`src/rtl/p2s_miso_tx.sv`:
```
// p2s_miso_tx: parallel-to-serial MISO transmitter for the SPI slave read path.
// Loads one word on tx_valid while idle, drives it MSB-first onto MISO one bit
// per enabled cycle, and pulses tx_done once the final bit has been consumed.
module p2s_miso_tx #(
  parameter int DATA_WIDTH = 8,
  parameter int CNT_W      = 4
) (
  input  logic                  clk,
  input  logic                  rst,
  input  logic [DATA_WIDTH-1:0] tx_data,
  input  logic                  tx_valid,
  input  logic                  En_P2S,
  input  logic                  abort,
  output logic                  MISO,
  output logic                  tx_ready,
  output logic                  tx_busy,
  output logic                  tx_done
);

  typedef enum logic {IDLE = 1'b0, SHIFT = 1'b1} state_t;

  state_t                state, state_n;
  logic [DATA_WIDTH-1:0] sreg, sreg_n;
  logic [CNT_W-1:0]      bit_cnt, cnt_n;
  logic                  miso_n, done_n;
  logic [CNT_W-1:0]      cnt_m1;
  logic [DATA_WIDTH-1:0] sreg_shr;

  // Next bit to present is sreg[bit_cnt-1]; a shift avoids an index-width mismatch
  // when CNT_W is wider than the bit position needs.
  assign cnt_m1   = bit_cnt - 1'b1;
  assign sreg_shr = sreg >> cnt_m1;

  // Status flags decode straight from the state register.
  assign tx_ready = (state == IDLE);
  assign tx_busy  = (state == SHIFT);

  // State register.
  always_ff @(posedge clk or posedge rst) begin
    if (rst) state <= IDLE;
    else     state <= state_n;
  end

  // Next-state and datapath next values; abort outranks everything in SHIFT.
  always_comb begin
    state_n = state;
    sreg_n  = sreg;
    cnt_n   = bit_cnt;
    miso_n  = MISO;
    done_n  = 1'b0;
    case (state)
      IDLE: begin
        miso_n = 1'b0;
        if (tx_valid && !abort) begin
          sreg_n  = tx_data;
          cnt_n   = CNT_W'(DATA_WIDTH - 1);
          miso_n  = tx_data[DATA_WIDTH-1];
          state_n = SHIFT;
        end
      end
      SHIFT: begin
        if (abort) begin
          state_n = IDLE;
          miso_n  = 1'b0;
          cnt_n   = '0;
        end else if (En_P2S) begin
          if (bit_cnt != '0) begin
            miso_n = sreg_shr[0];
            cnt_n  = cnt_m1;
          end else begin
            miso_n  = 1'b0;
            done_n  = 1'b1;
            state_n = IDLE;
          end
        end
      end
      default: begin
        state_n = IDLE;
        miso_n  = 1'b0;
      end
    endcase
  end

  // Datapath registers: shift word, bit counter, registered MISO and done pulse.
  always_ff @(posedge clk or posedge rst) begin
    if (rst) begin
      sreg    <= '0;
      bit_cnt <= '0;
      MISO    <= 1'b0;
      tx_done <= 1'b0;
    end else begin
      sreg    <= sreg_n;
      bit_cnt <= cnt_n;
      MISO    <= miso_n;
      tx_done <= done_n;
    end
  end

endmodule
```
`config.mk`:
```
export PLATFORM = asap7
export DESIGN_NAME = p2s_miso_tx
export DESIGN_NICKNAME = d
export VERILOG_FILES = /design/src/rtl/p2s_miso_tx.sv
export SDC_FILE = /design/constraint.sdc
export NUM_CORES = 1
export LEC_CHECK = 0
export BUFFER_PORTS_ARGS = -buffer_cell BUFx4_ASAP7_75t_R
export CAP_MARGIN = 20
export CORE_ASPECT_RATIO = 0.9
export CORE_UTILIZATION = 35
export CORNER = TC
export CTS_CLUSTER_DIAMETER = 5
export DETAILED_ROUTE_END_ITERATION = 8
export GPL_ROUTABILITY_DRIVEN = 0
export HOLD_SLACK_MARGIN = 3.0
export MAX_ROUTING_LAYER = M5
export PLACE_DENSITY = 0.53
export SYNTH_ARGS = -nofsm -noshare
export SYNTH_HDL_FRONTEND = slang
export SYNTH_SLANG_ARGS = --single-unit
```
`constraint.sdc`:
```
# times in ps, capacitances in fF
create_clock -name clk -period 240 [get_ports clk]
set_clock_uncertainty 10 [all_clocks]
set_input_delay 12 -clock clk [delete_from_list [all_inputs] [get_ports clk]]
set_output_delay 12 -clock clk [all_outputs]
set_load 0.5 [all_outputs]
```
`asap7_excerpts/config.mk`:
```
# From asap7/config.mk (excerpt)
# A value set with ?= is a default, which the design's own settings replace.
export DONT_USE_CELLS          = *x1p*_ASAP7* *xp*_ASAP7*
export DONT_USE_CELLS          += SDF* ICG*
export MIN_ROUTING_LAYER       ?= M2
export MIN_CLK_ROUTING_LAYER   ?= M4
export MAX_ROUTING_LAYER       ?= M7
```
`asap7_excerpts/tech.lef`:
```
# From asap7/lef/asap7_tech_1x_201209.lef (excerpt)
LAYER M1
  TYPE ROUTING ;
  DIRECTION VERTICAL ;
  PITCH 0.036 ;
  WIDTH 0.018 ;
END M1
LAYER M2
  TYPE ROUTING ;
  DIRECTION HORIZONTAL ;
  WIDTH 0.018 ;
  PITCH 0.045 0.036 ;
END M2
LAYER M3
  TYPE ROUTING ;
  DIRECTION VERTICAL ;
  PITCH 0.036 ;
  WIDTH 0.018 ;
END M3
LAYER M4
  TYPE ROUTING ;
  DIRECTION HORIZONTAL ;
  PITCH 0.048 ;
  WIDTH 0.024 ;
END M4
LAYER M5
  TYPE ROUTING ;
  DIRECTION VERTICAL ;
  PITCH 0.048 ;
  WIDTH 0.024 ;
END M5
LAYER M6
  TYPE ROUTING ;
  DIRECTION HORIZONTAL ;
  PITCH 0.064 ;
  WIDTH 0.032 ;
END M6
LAYER M7
  TYPE ROUTING ;
  DIRECTION VERTICAL ;
  PITCH 0.064 ;
  WIDTH 0.032 ;
  TYPE ROUTING ;
  DIRECTION VERTICAL ;
END M7
# From asap7/lef/asap7sc7p5t_28_R_1x_220121a.lef (excerpt)
SITE asap7sc7p5t
  CLASS CORE ;
  SIZE 0.054 BY 0.270 ;
END asap7sc7p5t
```
`asap7_excerpts/setRC.tcl`:
```
# From asap7/setRC.tcl (excerpt)
# kohm/um and fF/um, for estimates until the routed wires are extracted.
set_layer_rc -layer M2 -resistance 4.62311E-02 -capacitance 1.84542E-01
set_layer_rc -layer M3 -resistance 3.63251E-02 -capacitance 1.53955E-01
set_layer_rc -layer M4 -resistance 2.03083E-02 -capacitance 1.89434E-01
set_layer_rc -layer M5 -resistance 1.93005E-02 -capacitance 1.71593E-01
set_layer_rc -layer M6 -resistance 1.18619E-02 -capacitance 1.76146E-01
set_layer_rc -layer M7 -resistance 1.25311E-02 -capacitance 1.47030E-01
set_wire_rc -signal -resistance 3.23151E-02 -capacitance 1.73323E-01
set_wire_rc -clock -resistance 5.13971E-02 -capacitance 1.44549E-01
```
`asap7_excerpts/cells.lib`:
```
/* Parts of the Liberty data used for synthesis and timing (excerpt, values as in the source). It
   holds, for a selection of cell families, the type with the most instances after synthesis of run
   1. It also covers part of the worst setup path after synthesis of run 1. Delay tables are given
   for some arcs of that path. Further tables are examples, with their first few index points only.
   All files have the units and conditions of the first. Other cells, attributes and tables are
   omitted. */
/* asap7/lib/NLDM/asap7sc7p5t_AO_RVT_TT_nldm_211120.lib.gz */
library (asap7sc7p5t_AO_RVT_TT_nldm_211120) {
  delay_model : table_lookup;
  capacitive_load_unit (1,ff);
  leakage_power_unit : "1pW";
  time_unit : "1ps";
  voltage_unit : "1V";
  input_threshold_pct_fall : 50;
  input_threshold_pct_rise : 50;
  nom_temperature : 25;
  nom_voltage : 0.7;
  output_threshold_pct_fall : 50;
  output_threshold_pct_rise : 50;
  slew_lower_threshold_pct_fall : 10;
  slew_lower_threshold_pct_rise : 10;
  slew_upper_threshold_pct_fall : 90;
  slew_upper_threshold_pct_rise : 90;
  operating_conditions (PVT_0P7V_25C) {
    process : 1;
    temperature : 25;
    voltage : 0.7;
  }
  cell (AO21x1_ASAP7_75t_R) {
    area : 0.08748;
    leakage_power () {
      value : 121.333;
    }
    pin (Y) {
      direction : output;
      function : "(A1 * A2) + (B)";
      max_capacitance : 46.08;
    }
    pin (A1) {
      direction : input;
      capacitance : 0.556025;
    }
    pin (A2) {
      direction : input;
      capacitance : 0.57002;
    }
    pin (B) {
      direction : input;
      capacitance : 0.570737;
    }
  }
}
/* asap7/lib/NLDM/asap7sc7p5t_INVBUF_RVT_TT_nldm_220122.lib.gz */
library (asap7sc7p5t_INVBUF_RVT_TT_nldm_211120) {
  lu_table_template (delay_template_7x7_x1) {
    variable_1 : input_net_transition;
    variable_2 : total_output_net_capacitance;
  }
  cell (BUFx6f_ASAP7_75t_R) {
    area : 0.1458;
    pin (Y) {
      direction : output;
      function : "A";
      max_capacitance : 184.32;
      timing () {
        related_pin : "A";
        timing_sense : positive_unate;
        timing_type : combinational;
        cell_fall (delay_template_7x7_x1) {
          index_1 ("5, 10, 20, 40, 80, 160, 320");
          index_2 ("2.88, 5.76, 11.52, 23.04, 46.08, 92.16, 184.32");
          values ( \
            "15.8558, 18.1043, 21.8641, 28.5753, 41.4033, 66.7055, 117.228", \
            "17.6858, 19.9362, 23.7036, 30.4251, 43.2495, 68.5685, 119.083", \
            "21.2604, 23.4789, 27.2467, 33.9522, 46.7578, 72.028, 122.543", \
            "27.2737, 29.6023, 33.501, 40.2615, 53.0502, 78.4474, 128.971", \
            "35.5785, 38.1133, 42.1747, 49.1103, 61.9839, 87.2891, 137.748", \
            "46.8189, 49.6562, 54.0969, 61.3466, 74.2953, 99.6163, 150.213", \
            "62.2754, 65.5446, 70.569, 78.3292, 91.6669, 116.761, 167" \
          );
        }
      }
    }
    pin (A) {
      direction : input;
      capacitance : 1.20287;
    }
  }
  cell (INVx1_ASAP7_75t_R) {
    area : 0.04374;
    leakage_power () {
      value : 51.1588;
    }
    pin (Y) {
      direction : output;
      function : "!A";
      max_capacitance : 46.08;
    }
    pin (A) {
      direction : input;
      capacitance : 0.619928;
    }
  }
  cell (INVx6_ASAP7_75t_R) {
    area : 0.11664;
    pin (Y) {
      direction : output;
      function : "!A";
      max_capacitance : 368.64;
      timing () {
        related_pin : "A";
        timing_sense : negative_unate;
        timing_type : combinational;
        cell_fall (delay_template_7x7_x1) {
          index_1 ("5, 10, 20, 40, 80, 160, 320");
          index_2 ("5.76, 11.52, 23.04, 46.08, 92.16, 184.32, 368.64");
          values ( \
            "6.6843, 9.92282, 16.2554, 28.8826, 54.0711, 104.526, 205.375", \
            "8.46173, 11.5982, 17.9312, 30.5643, 55.7581, 106.135, 207.023", \
            "11.0052, 15.1071, 21.6128, 34.2752, 59.5008, 109.804, 210.66", \
            "14.5077, 20.0682, 28.299, 41.3282, 66.5371, 116.792, 217.374", \
            "19.0219, 26.751, 38.0966, 54.836, 80.3977, 130.392, 231.218", \
            "24.7589, 35.352, 51.2508, 74.3376, 107.909, 159.388, 259.475", \
            "31.5332, 46.1152, 68.1366, 100.01, 146.348, 214.038, 318.306" \
          );
        }
      }
    }
    pin (A) {
      direction : input;
      capacitance : 3.48244;
    }
  }
}
/* asap7/lib/NLDM/asap7sc7p5t_OA_RVT_TT_nldm_211120.lib.gz */
library (asap7sc7p5t_OA_RVT_TT_nldm_211120) {
  power_lut_template (power_template_7x7_x1) {
    variable_1 : input_transition_time;
    variable_2 : total_output_net_capacitance;
  }
  cell (OA21x2_ASAP7_75t_R) {
    area : 0.10206;
    leakage_power () {
      value : 177.822;
    }
    pin (Y) {
      direction : output;
      function : "(A1 * B) + (A2 * B)";
      max_capacitance : 92.16;
      internal_power () {
        related_pin : "B";
        when : "(!A1 * A2)";
        rise_power (power_template_7x7_x1) {
          index_1 ("5, 10, 20");
          index_2 ("1.44, 2.88, 5.76");
          values ( \
            "0.171632, 0.179926, 0.188341", \
            "0.167973, 0.176017, 0.184647", \
            "0.163838, 0.167562, 0.176935" \
          );
        }
      }
    }
    pin (A1) {
      direction : input;
      capacitance : 0.554684;
    }
    pin (A2) {
      direction : input;
      capacitance : 0.584891;
    }
    pin (B) {
      direction : input;
      capacitance : 0.572654;
    }
  }
}
/* asap7/lib/NLDM/asap7sc7p5t_SEQ_RVT_TT_nldm_220123.lib */
library (asap7sc7p5t_SEQ_RVT_TT_nldm_220123) {
  power_lut_template (passive_power_template_7x1) {
    variable_1 : input_transition_time;
  }
  cell (DFFASRHQNx1_ASAP7_75t_R) {
    area : 0.37908;
    leakage_power () {
      value : 288.555;
    }
    pin (QN) {
      direction : output;
      function : "IQN";
      max_capacitance : 46.08;
    }
    pin (CLK) {
      direction : input;
      capacitance : 0.462899;
      internal_power () {
        when : "(!D * !RESETN * !SETN * !QN)";
        rise_power (passive_power_template_7x1) {
          index_1 ("5, 10, 20");
          values ( \
            "0.267014, 0.264108, 0.259228" \
          );
        }
      }
    }
    pin (D) {
      direction : input;
      capacitance : 0.561679;
    }
    pin (RESETN) {
      direction : input;
      capacitance : 0.73979;
    }
    pin (SETN) {
      direction : input;
      capacitance : 1.07945;
    }
    ff (IQN,IQNN) {
      clear : "!SETN";
      clocked_on : "CLK";
      next_state : "!D";
      preset : "!RESETN";
    }
  }
}
/* asap7/lib/NLDM/asap7sc7p5t_SIMPLE_RVT_TT_nldm_211120.lib.gz */
library (asap7sc7p5t_SIMPLE_RVT_TT_nldm_211120) {
  lu_table_template (delay_template_7x7_x1) {
    variable_1 : input_net_transition;
    variable_2 : total_output_net_capacitance;
  }
  cell (NAND2x1_ASAP7_75t_R) {
    area : 0.08748;
    leakage_power () {
      value : 91.2355;
    }
    pin (Y) {
      direction : output;
      function : "(!A) + (!B)";
      max_capacitance : 46.08;
    }
    pin (A) {
      direction : input;
      capacitance : 0.990183;
    }
    pin (B) {
      direction : input;
      capacitance : 0.990331;
    }
  }
  cell (OR3x1_ASAP7_75t_R) {
    area : 0.08748;
    pin (Y) {
      direction : output;
      function : "(A) + (B) + (C)";
      max_capacitance : 46.08;
      timing () {
        related_pin : "A";
        timing_sense : positive_unate;
        timing_type : combinational;
        cell_fall (delay_template_7x7_x1) {
          index_1 ("5, 10, 20, 40, 80, 160, 320");
          index_2 ("0.72, 1.44, 2.88, 5.76, 11.52, 23.04, 46.08");
          values ( \
            "25.7458, 29.3404, 35.2803, 45.5561, 64.7056, 102.143, 176.808", \
            "26.7856, 30.3813, 36.3023, 46.604, 65.7187, 103.179, 177.828", \
            "29.6559, 33.2429, 39.1567, 49.4658, 68.614, 106.062, 180.722", \
            "35.1281, 38.7962, 44.7739, 55.0552, 74.2353, 111.694, 186.353", \
            "43.2963, 47.0516, 53.1983, 63.8639, 83.2008, 120.714, 195.362", \
            "55.0486, 59.0514, 65.3853, 75.8466, 95.5756, 133.269, 208.129", \
            "72.1277, 76.5694, 83.3569, 94.335, 113.851, 151.605, 226.904" \
          );
        }
      }
    }
    pin (A) {
      direction : input;
      capacitance : 0.591509;
    }
    pin (B) {
      direction : input;
      capacitance : 0.553062;
    }
    pin (C) {
      direction : input;
      capacitance : 0.553348;
    }
  }
}
```
Word level (Yosys, flattened, before mapping)
Cells that the tools add are included.

storage, ports and cells
  output and inout port bits = 4
  logic and storage cells = 35
  register bits = 15
  input port bits = 13

operators by class
  reductions and logical operators = 5
  eq/ne operators = 3
  shift-type cells = 1
  muxes and demuxes = 19
  bitwise gates (word level) = 1
  add/subtract/negate cells = 1

operators with widths
  cell                                               number
  two-way mux 4 bit                                  4
  two-way mux 1 bit                                  12
  one-hot mux 4 bit (2 select lines)                 1
  >> shifter 8 x 4 -> 1 bit                          1
  one-hot mux 1 bit (2 select lines)                 2
  nonzero test 4 bit                                 1
  subtractor 4 x 1 -> 4 bit (second input constant)  1
  != test 3 x 2 -> 1 bit (second input constant)     1
  != test 3 bit (second input constant)              1
  AND reduction 3 bit                                1
  != test 2 x 1 -> 1 bit (second input constant)     1
  AND reduction 2 bit                                1
  logical AND 1 bit                                  1
  zero test 1 bit                                    1
  inverter 1 bit                                     1

Logic depth before layout (Yosys ltp)
Gate-level depths: netlist of run 1.

  depth after elaboration = 6
  gate-level depth with buffers = 7
  depth with buffers taken out = 4

Least setup slack after synthesis of run 1
OpenSTA, ideal clock, no wires.

  kind = reg2reg
  from = reg state, in the netlist tx_busy
  to = reg sreg[1]
  period minus slack after synthesis = 224.4 ps
  library setup time = 18.8 ps
  data required time = 211.2 ps
  path slack = 15.6 ps
  cell stages (with the launch flop) = 8
  arrival time = 195.6 ps
  path buffers = 3
  cell sequence = DFFASRHQNx1 -> BUFx6f -> INVx6 -> OR3x1 -> BUFx6f -> BUFx12f -> NAND2x1 -> OA21x2

on the way
  cells in the longest elaborated chain, start to end = 2

RTL lines
  what                                  line  text
  from (decl)                           22    state_t state, state_n;
  from (signal assigned)                41    else state <= state_n;
  inverter 1 bit                        n/a
  AND reduction 2 bit (no source line)  n/a
  to (signal assigned)                  92    sreg <= sreg_n;
  to (decl)                             23    logic [DATA_WIDTH-1:0] sreg, sreg_n;

Every way passes these cells.
A chain may end at the register's enable or synchronous reset.

Final worst setup path of run 1
  from = reg state, in the netlist tx_busy
  to = reg sreg[4]

Same word-level chain as after synthesis.

Cells and area after synthesis of run 1, for the excerpt's cell types
cells by type
  cell              number  area of all instances (sq um)
  DFFASRHQNx1       15      5.686
  OA21x2            9       0.919
  NAND2x1           9       0.787
  INVx1             9       0.394
  AO21x1            7       0.612
  BUFx6f            2       0.292
  OR3x1             2       0.175
  INVx6             1       0.117
  other types (16)  33      3.732
  all cells         87      12.714

Slew, load and delay along the worst setup path after synthesis of run 1
OpenSTA, ideal clock, no wires.

launch
  kind = reg2reg
  clock arrival at the launching flip-flop = 0.0 ps

arc by arc
  cell         pins       edges         slew at the input (ps)  fanout  load capacitance (fF)  cell delay (ps)  output arrival (ps)
  DFFASRHQNx1  CLK to QN  rise to rise  0.0                     2       1.70                   56.3             56.3
  BUFx6f       A to Y     rise to rise  28.7                    8       8.03                   26.0             82.3
  INVx6        A to Y     rise to fall  16.5                    4       2.18                   7.8              90.1
  OR3x1        A to Y     fall to fall  7.1                     1       1.20                   28.6             118.7
  BUFx6f       A to Y     fall to fall  15.2                    10      10.18                  24.7             143.4
  BUFx12f      A to Y     fall to fall  16.3                    10      6.66                   20.7             164.0
  NAND2x1      B to Y     fall to rise  9.2                     1       0.57                   9.3              173.3
  OA21x2       B to Y     rise to rise  16.9                    1       0.56                   22.3             195.6

end of the path
  arrival time = 195.6 ps
  data required time = 211.2 ps
  path slack = 15.6 ps

==> metrics.md, run 1 <==
| Metric | Value |
|---|---|
| Via/cell ratio | roughly 5.2 |
| Max-Cap Viols | 0 |
| CTS root buf | BUFx2 |
| Period utilisation layout | a little over nine tenths |
| Yosys reg bits | 15 |
| Nets | roughly 160 |
| Clock power frac | between 20% and 30% |
| Final setup viols | 0 |
| Rows | 20 |
| Final hold vios | 0 |
| Crit path kind | reg -> reg |
| Grt ovf | 0 |
| Starting Density | 37.3% |
| Final WL | about 240 um |
| TritonRoute pass-1 iters | 2 |
| Area of the multi-input gates | approximately 5.7 um2 |
| Register area | about 5.7 um2 |
| Layout cell share with drive strength beyond 1 | 47.2% |
| Post-Syn Instances | 87 |
| Max-slew headroom | roughly three fifths |
| Flop pwr share | 43.3% |
| Reg clk slew, reported paths | around 27 ps |
| Die W | 8.35 um |
| Slew @ Worst Pin | approximately 130 ps |
| Largest net degree at the start of global routing | 16 |
| IO Count | 17 |
| PD cells | ~11,000 nW/um2 |
| Vias in the first global route | ~950 |
| Iteration-0 DRC count of the detailed router | 21 |
| Die footprint | 64.5 um2 |
| Peak supply drop | 0.00254 V |
| Pint | about 0.13 mW |
| DP HPWL | approximately 180 um |
| Switching Power | 0.0664 mW |
| Status | finished clean |
| Hold_ws | between 8 and 9 ps |
| Worst Setup Start Kind | flop |
| Final setup TNS | 0 ps |
| Via count | between 900 and 1k |
| Maximum clock insertion buffer count | 2 |
| Fin crit period | 231 ps |
| Comb pwr share | 36.5% |
| DRC viols | 0 |
| DR WL M3 | between 100 and 150 um |
| Worst-Skew Late Latency | 43 ps |
| Port buffer count | 16 |
| Yosys synthesis warning count | 1 |
| Max Fclk | 4.33 GHz |
| Antenna Nets Post-Route | 0 |
| Sequential area share after synthesis | around 45% |
| Area delta synth->final | 40.2% |
| Worst Path Arrival | between 200 and 250 ps |
| CTS Buf Count | 3 |
| Netlist Area Pre-Place | 12.7 um2 |
| Req. time, crit path | approximately 260 ps |
| Worst Hold Class | in -> async |
| Most used DFF post-synth | DFFASRHQNx1 |
| Switching share of power | around a third |
| Top-area cell type share of the netlist area | about 45% |
| Synth area leaders | DFFASRHQNx1 (45%), OA21x2 (7.2%), NAND2x1 (6.2%) |
| Post-Syn Area per Cell | around 0.15 um2 |
| Diodes inserted | 0 |
| Total track usage | 6.81% |
| Pleak | around 12 nW |
| WL/cell | 1.30 um |
| FILL cells | around 180 |
| Area leader, netlist | DFFASRHQNx1 |
| Crit path capture type | flop |
| H-tree depth | 1 |
| Yosys cell types | 24 |
| Final-report max-slew violation count | 0 |
| Total core area | between 30 and 40 um2 |
| DR WL M4 | between 15 and 20 um |
| RSZ-0062 raised after global routing | false |
| CP Max Fanout | 14 |
| M2 WL | between 100 and 150 um |
| First-pass GRT wire length | 417 um |
| CTS tree | built |
| Async S/R FF share, synth | between 90% and 100% |
| Die Y | 7.72 um |
| Clock tree sinks | 15 |
## metal layers
metal / GRT usage [%] / vias to the layer above / part of all wire [%]
M2: 12.9 / 509 / 45
M3: 8.66 / 38 / 43
M1: - / 391 / -
M4: 2.29 / 12 / 7.1
M6: - / 0 / 0
M7: - / - / 0
M5: 2.06 / 0 / 5.0
## cell usage in the layout (no fill, tap or decap)
cell type | synthesis | routed
OA211x2 | 1 | 1
NOR2x1 | 5 | 5
DFFASRHQNx1 | 15 | 15
XOR2x1 | 1 | 1
OA21x2 | 9 | 9
AO22x1 | 1 | 1
BUFx3 | 1 | 3
AND3x2 | 1 | 1
OR3x1 | 2 | 1
AOI211x1 | 3 | 3
OR3x2 | 0 | 1
BUFx2 | 0 | 28
INVx6 | 1 | 1
AOI21x1 | 1 | 1
AO21x1 | 7 | 7
AND4x1 | 3 | 3
BUFx6f | 2 | 1
AO32x1 | 2 | 2
INVx1 | 9 | 9
AND2x2 | 5 | 5
AND3x1 | 4 | 4
TIEHIx1 | 1 | 15
BUFx4 | 0 | 16
AO22x2 | 2 | 2
NAND2x1 | 9 | 9
## worst max-delay path: stages (launching register included)
cell and delay [ps]:
DFFASRHQNx1 78, INVx6 12, OR3x2 44, BUFx6f 30, NAND2x1 13, OA21x2 23
## flip-flops by register name, summed over array words and instances (netlist names)
| register | count |
|---|---|
| sreg | 8 |
| bit_cnt | 4 |
| MISO | 1 |
| tx_busy | 1 |
| tx_done | 1 |
## power groups by stage
stage	clock, mW	combinational [mW]	sequential (mW)
2_1_floorplan	0	0.0551	0.0869
5_1_grt	0.0450	0.0773	0.0880
6_report	0.0405	0.0734	0.0871
3_3_place_gp	0	0.0668	0.0895
3_5_place_dp	0	0.0670	0.0893
4_1_cts	0.0419	0.0736	0.0874
## final cells by class
type | instances | area share, %
Multi-Input combinational cell | 56 | 32.1
Tap cell | 40 | 6.54
Timing Repair Buffer | 44 | 21.3
Sequential cell | 15 | 31.9
Clock buffer | 4 | 1.64
Tie cell | 15 | 3.68
Inverter | 10 | 2.86
## through the flow
step	power, mW	instance area (um2)	utilization, %	instances	setup WS [ps]
after CTS	0.203	17.8	52.2	184	4.78
after global routing	0.210	17.8	52.3	184	5.28
after global placement	0.156	15.8	46.2	156	10.9
final	0.201	17.8	52.3	184	9.21
after floorplan	0.142	13.3	-	101	15.6
after detailed placement	0.156	15.8	46.2	156	10.8
## Yosys cell counts (all sizes together), types with 3 or more instances
cell	n
INV	10
AO21	7
BUF	5
AND2	5
NOR2	5
DFFASRHQN	15
AND4	3
OA21	9
AOI211	3
NAND2	9
AO22	3
AND3	5
## what timing repair did
item,in CTS,in global routing
endpoints found under the hold margin,27,0
endpoints found under the setup margin,0,1
hold buffers,24,0
resized for setup,0,1
setup buffers,0,0
## worst paths after layout
kind / start / end / slack (ps) / depth (start not counted)
setup reg to reg: tx_busy / sreg[4] / 9 / 5
hold reg to reg: sreg[5] / sreg[5] / 59 / 2
setup / recovery: tx_busy / sreg[4] / 9 / 5
hold / removal: rst / sreg[7] / 8 / 3
min in group clk: abort / bit_cnt[3] / 10 / 4
max in group asynchronous: rst / sreg[3] / 185 / 3
## cells by family (layout without fill, tap and decap cells)
family	Yosys count	count (layout)	share of synthesized area, %
buffers and inverters	15	58	9.98
AND/OR/NAND/NOR	29	29	20.4
flip-flops	15	15	44.7
XOR/XNOR	1	1	1.38
other	1	15	0.344
AO/OA/AOI/OAI	26	26	23.2
No activity file was read; power rests on OpenSTA's default activity.
==> run 2: changes to the inputs <==
==> config.mk (replaced) <==
export PLATFORM = asap7
export DESIGN_NAME = p2s_miso_tx
export DESIGN_NICKNAME = d
export VERILOG_FILES = /design/src/rtl/p2s_miso_tx.sv
export SDC_FILE = /design/constraint.sdc
export NUM_CORES = 1
export LEC_CHECK = 0
export ABC_AREA = 1
export BUFFER_PORTS_ARGS = -buffer_cell BUFx4_ASAP7_75t_R
export CAP_MARGIN = 20
export CORE_ASPECT_RATIO = 0.9
export CORE_UTILIZATION = 50
export CORNER = TC
export CTS_CLUSTER_DIAMETER = 5
export DETAILED_ROUTE_END_ITERATION = 8
export GPL_ROUTABILITY_DRIVEN = 0
export HOLD_SLACK_MARGIN = 12.0
export MAX_ROUTING_LAYER = M5
export PLACE_DENSITY = 0.7
export SYNTH_ARGS = -nofsm -noshare
export SYNTH_HDL_FRONTEND = slang
export SYNTH_SLANG_ARGS = --single-unit
==> metrics.md, run 2 <==
| Metric | Value |
|---|---|
| Status | finished clean |
| Clock tree sinks | 15 (unchanged) |
| Switching share of power | 41.9% (+8.9 points) |
| Total core area | 26.8 um2 (-22%) |
| CTS Buf Count | 3 (unchanged) |
| Fin crit period | 236 ps (+5.33 ps) |
| Max stage delay on crit path | 75 ps (-4 ps) |
| Max-slew headroom | 61.7% (+1.3 points) |
| DP HPWL | 186 um (+1.1%) |
| Async S/R FF share, synth | 100% (unchanged) |
| Area leader, netlist | DFFASRHQNx1 |
| Die Y | 6.99 um (-9.4%) |
| Top reg by flops | sreg |
| WL/cell | 1.23 um (-5.8%) |
| DRC viols | 0 (unchanged) |
| Final WL | 253 um (+5.4%) |
| Max-Cap Viols | 0 (unchanged) |
| Reg clk slew, reported paths | 27 ps (about the same) |
| Compound-gate portion of the synthesized area | 17.8% (-5.4 points) |
| Vias in the first global route | 1,049 (+11%) |
| CTS root buf | BUFx2 |
| Main combinational cell family by area after synthesis | simple AND/OR/NAND/NOR gates |
| Comb pwr share | 60.0% (+24 points) |
| Port buffer count | 16 (unchanged) |
| PD cells | 20,000 nW/um2 (+77%) |
| Period utilisation layout | 98.4% (+2.2 points) |
| Yosys synthesis warning count | 1 (unchanged) |
| CTS tree | built |
| Post-Syn Area per Cell | 0.134 um2 (-8.1%) |
| Final setup viols | 0 (unchanged) |
| CP top delay family | flip-flops |
| Worst-Skew Late Latency | 43 ps (about the same) |
| Grt ovf | 0 (unchanged) |
| Worst Hold Class | in -> reg |
| Diodes inserted | 0 (unchanged) |
| Flop pwr share | 29.9% (-13 points) |
| Max Fclk | 4.24 GHz (-2.3%) |
| Total power | 0.400 mW (+99%) |
| Commonest non-fill, non-tap cells in the layout | BUFx2 (26), INVx1 (17), BUFx4 (16), DFFASRHQNx1 (15), TIEHIx1 (15) |
| H-tree depth | 1 (unchanged) |
| Antenna Nets Post-Route | 0 (unchanged) |
| Die footprint | 52.7 um2 (-18%) |
| Sequential area share after synthesis | 41.1% (-3.6 points) |
| Simple-gate share of the synthesized area | 27.6% (+7.2 points) |
| Critical path's most frequent cell | NAND2x2 |
| Worst Setup Start Kind | flop |
| Switching Power | 0.168 mW (+150%) |
| Most used DFF post-synth | DFFASRHQNx1 |
| Final setup TNS | 0 ps (unchanged) |
| Most common cell after layout, fill and taps aside | BUFx2 |
| First-pass GRT wire length | 422 um (+1.2%) |
| Most numerous cell in the Yosys netlist | INVx1 |
| Largest net degree at the start of global routing | 17 (+1) |
| Worst Path Arrival | 253 ps (+5 ps) |
| Most frequent cells after synthesis | INVx1 (19), DFFASRHQNx1 (15), AO21x1 (13), NOR2x1 (12), NAND2x1 (11) |
| Clock power frac | 10.2% (-9.9 points) |
| Synth area leaders | DFFASRHQNx1 (41%), AO21x1 (8.2%), NOR2x1 (7.6%) |
| Worst path cell trace | NAND2x2 -> BUFx3 -> XOR2x2 -> INVx2 -> AO21x1 -> NAND2x2 -> OAI21x1 |
| Nets | 184 (+16%) |
| Starting Density | 51.7% (+14 points) |
| IO Count | 17 (unchanged) |
| TritonRoute pass-1 iters | 2 (unchanged) |
| Yosys cell types | 23 (-4.2%) |
| Layout cell share with drive strength beyond 1 | 41.2% (-6.0 points) |
| Post-Syn Instances | 103 (+18%) |
| Setup ws final | 3.87 ps (-5.33 ps) |
| Final hold vios | 0 (unchanged) |
| Top-area cell type share of the netlist area | 41.1% (-3.6 points) |
| Yosys reg bits | 15 (unchanged) |
| Max reg flops | 8 (unchanged) |
| RSZ-0062 raised after global routing | true |
| Pleak | 14.3 nW (+15%) |
| CP max-delay cell | DFFASRHQNx1 |
| XOR/XNOR Fraction of Synth Area | 2.32% (+0.94 points) |
| Crit path kind | reg -> reg |
| Worst Path Buf+Inv | 2 (unchanged) |
| Crit path capture type | flop |
| Area delta synth->final | 44.6% |
| Netlist Area Pre-Place | 13.8 um2 (+8.8%) |
| Iteration-0 DRC count of the detailed router | 7 (-67%) |
| Peak supply drop | 0.0104 V (+310%) |
| Total track usage | 8.20% (+1.4 points) |
| Die W | 7.55 um (-9.7%) |
| Pint | 0.232 mW (+73%) |
| Rows | 18 (-10%) |
| Post-synthesis adder-cell area fraction | 0% (unchanged) |
| Via/cell ratio | 5.05 (-2.2%) |
| Pre-CTS WS | 0.661 ps (-10.1 ps) |
| CP Max Fanout | 2 (-12) |
| Biggest regs | sreg x8, bit_cnt x4 |
| Maximum clock insertion buffer count | 2 (unchanged) |
| Final-report max-slew violation count | 0 (unchanged) |
| Via count | 1,040 (+9.5%) |
| Req. time, crit path | 256 ps (about the same) |
| Slew @ Worst Pin | 123 ps (-4.07 ps) |
run 2: cell count changes after synthesis, sizes merged, moves of 3 or more:
cell	before	now
AND2	5	1
AND3	5	2
AND4	3	0
AO21	7	13
AO22	3	0
AOI21	1	5
AOI211	3	0
INV	10	22
NAND2	9	13
NAND3	0	6
NOR2	5	14
OA21	9	1
OAI21	0	3
run 2: area by class of cell:
class | count | area, um2
Fill cell | 152 | 6.77
Multi-Input combinational cell | 62 | 6.66
Sequential cell | 15 | 5.69
Timing Repair Buffer | 52 | 4.61
Inverter | 22 | 1.05
Tap cell | 36 | 1.05
Tie cell | 15 | 0.656
Clock buffer | 4 | 0.292
run 2: path summary, 6_finish.rpt:
| kind | startpoint | end | slack, ps | cells after the start |
|---|---|---|---|---|
| setup / recovery | bit_cnt[1] | bit_cnt[2] | 4 | 7 |
| hold / removal | En_P2S | tx_done | 15 | 4 |
| setup reg to reg | bit_cnt[1] | bit_cnt[2] | 4 | 7 |
| hold reg to reg | bit_cnt[3] | bit_cnt[3] | 56 | 1 |
| max in group asynchronous | rst | sreg[0] | 170 | 4 |
| min in group asynchronous | rst | sreg[7] | 23 | 4 |
run 2: per-stage QoR:
stage | cell area (um2) | utilization (%) | hold slack (ps) | cells
2_1_floorplan | 14.4 | - | 4.33 | 117
4_1_cts | 19.6 | 73.3 | 12.1 | 204
6_report | 20.0 | 74.7 | 15.1 | 206
3_3_place_gp | 17.8 | 66.4 | 30.7 | 179
5_1_grt | 20.0 | 74.7 | 12.7 | 206
3_5_place_dp | 17.8 | 66.4 | 30.9 | 179
run 2: logic make-up (layout without fill, tap and decap cells):
| kind of cell | Yosys count | count (layout) |
|---|---|---|
| buffers and inverters | 25 | 78 |
| AND/OR/NAND/NOR | 36 | 36 |
| flip-flops | 15 | 15 |
| other | 1 | 15 |
| XOR/XNOR | 2 | 2 |
| AO/OA/AOI/OAI | 24 | 24 |
run 2: worst reg2reg max path, delay by kind of cell, from the launching register on:
family	cells	stage delay [ps]
AOI/OAI and AO/OA	2	33
and+or+nand+nor	2	37
xor gates and xnor gates	1	30
buffers and inverters	2	35
DFF	1	75
run 2: repair_timing:
item / 4_1_cts / 5_1_grt
endpoints found under the hold margin: 28 / 1
setup buffers: 0 / 1
hold buffers: 21 / 1
gates resized for setup: 0 / 5
setup endpoints to repair: 0 / 3
run 2: per-layer routing:
metal	up-vias	track usage [%]	routed length [um]
M7	-	-	0
M6	0	-	0
M5	0	2.56	12
M4	15	2.62	14
M3	38	13.6	138
M2	552	11.8	89
M1	435	-	-
run 2: power by group through the flow:
stage / Combinational, mW / Clock (mW) / Sequential [mW]
finish: 0.240 / 0.0406 / 0.119
global route: 0.250 / 0.0434 / 0.121
CTS: 0.229 / 0.0410 / 0.118
detailed placement: 0.223 / 0 / 0.120
global placement: 0.221 / 0 / 0.120
floorplan: 0.181 / 0 / 0.117
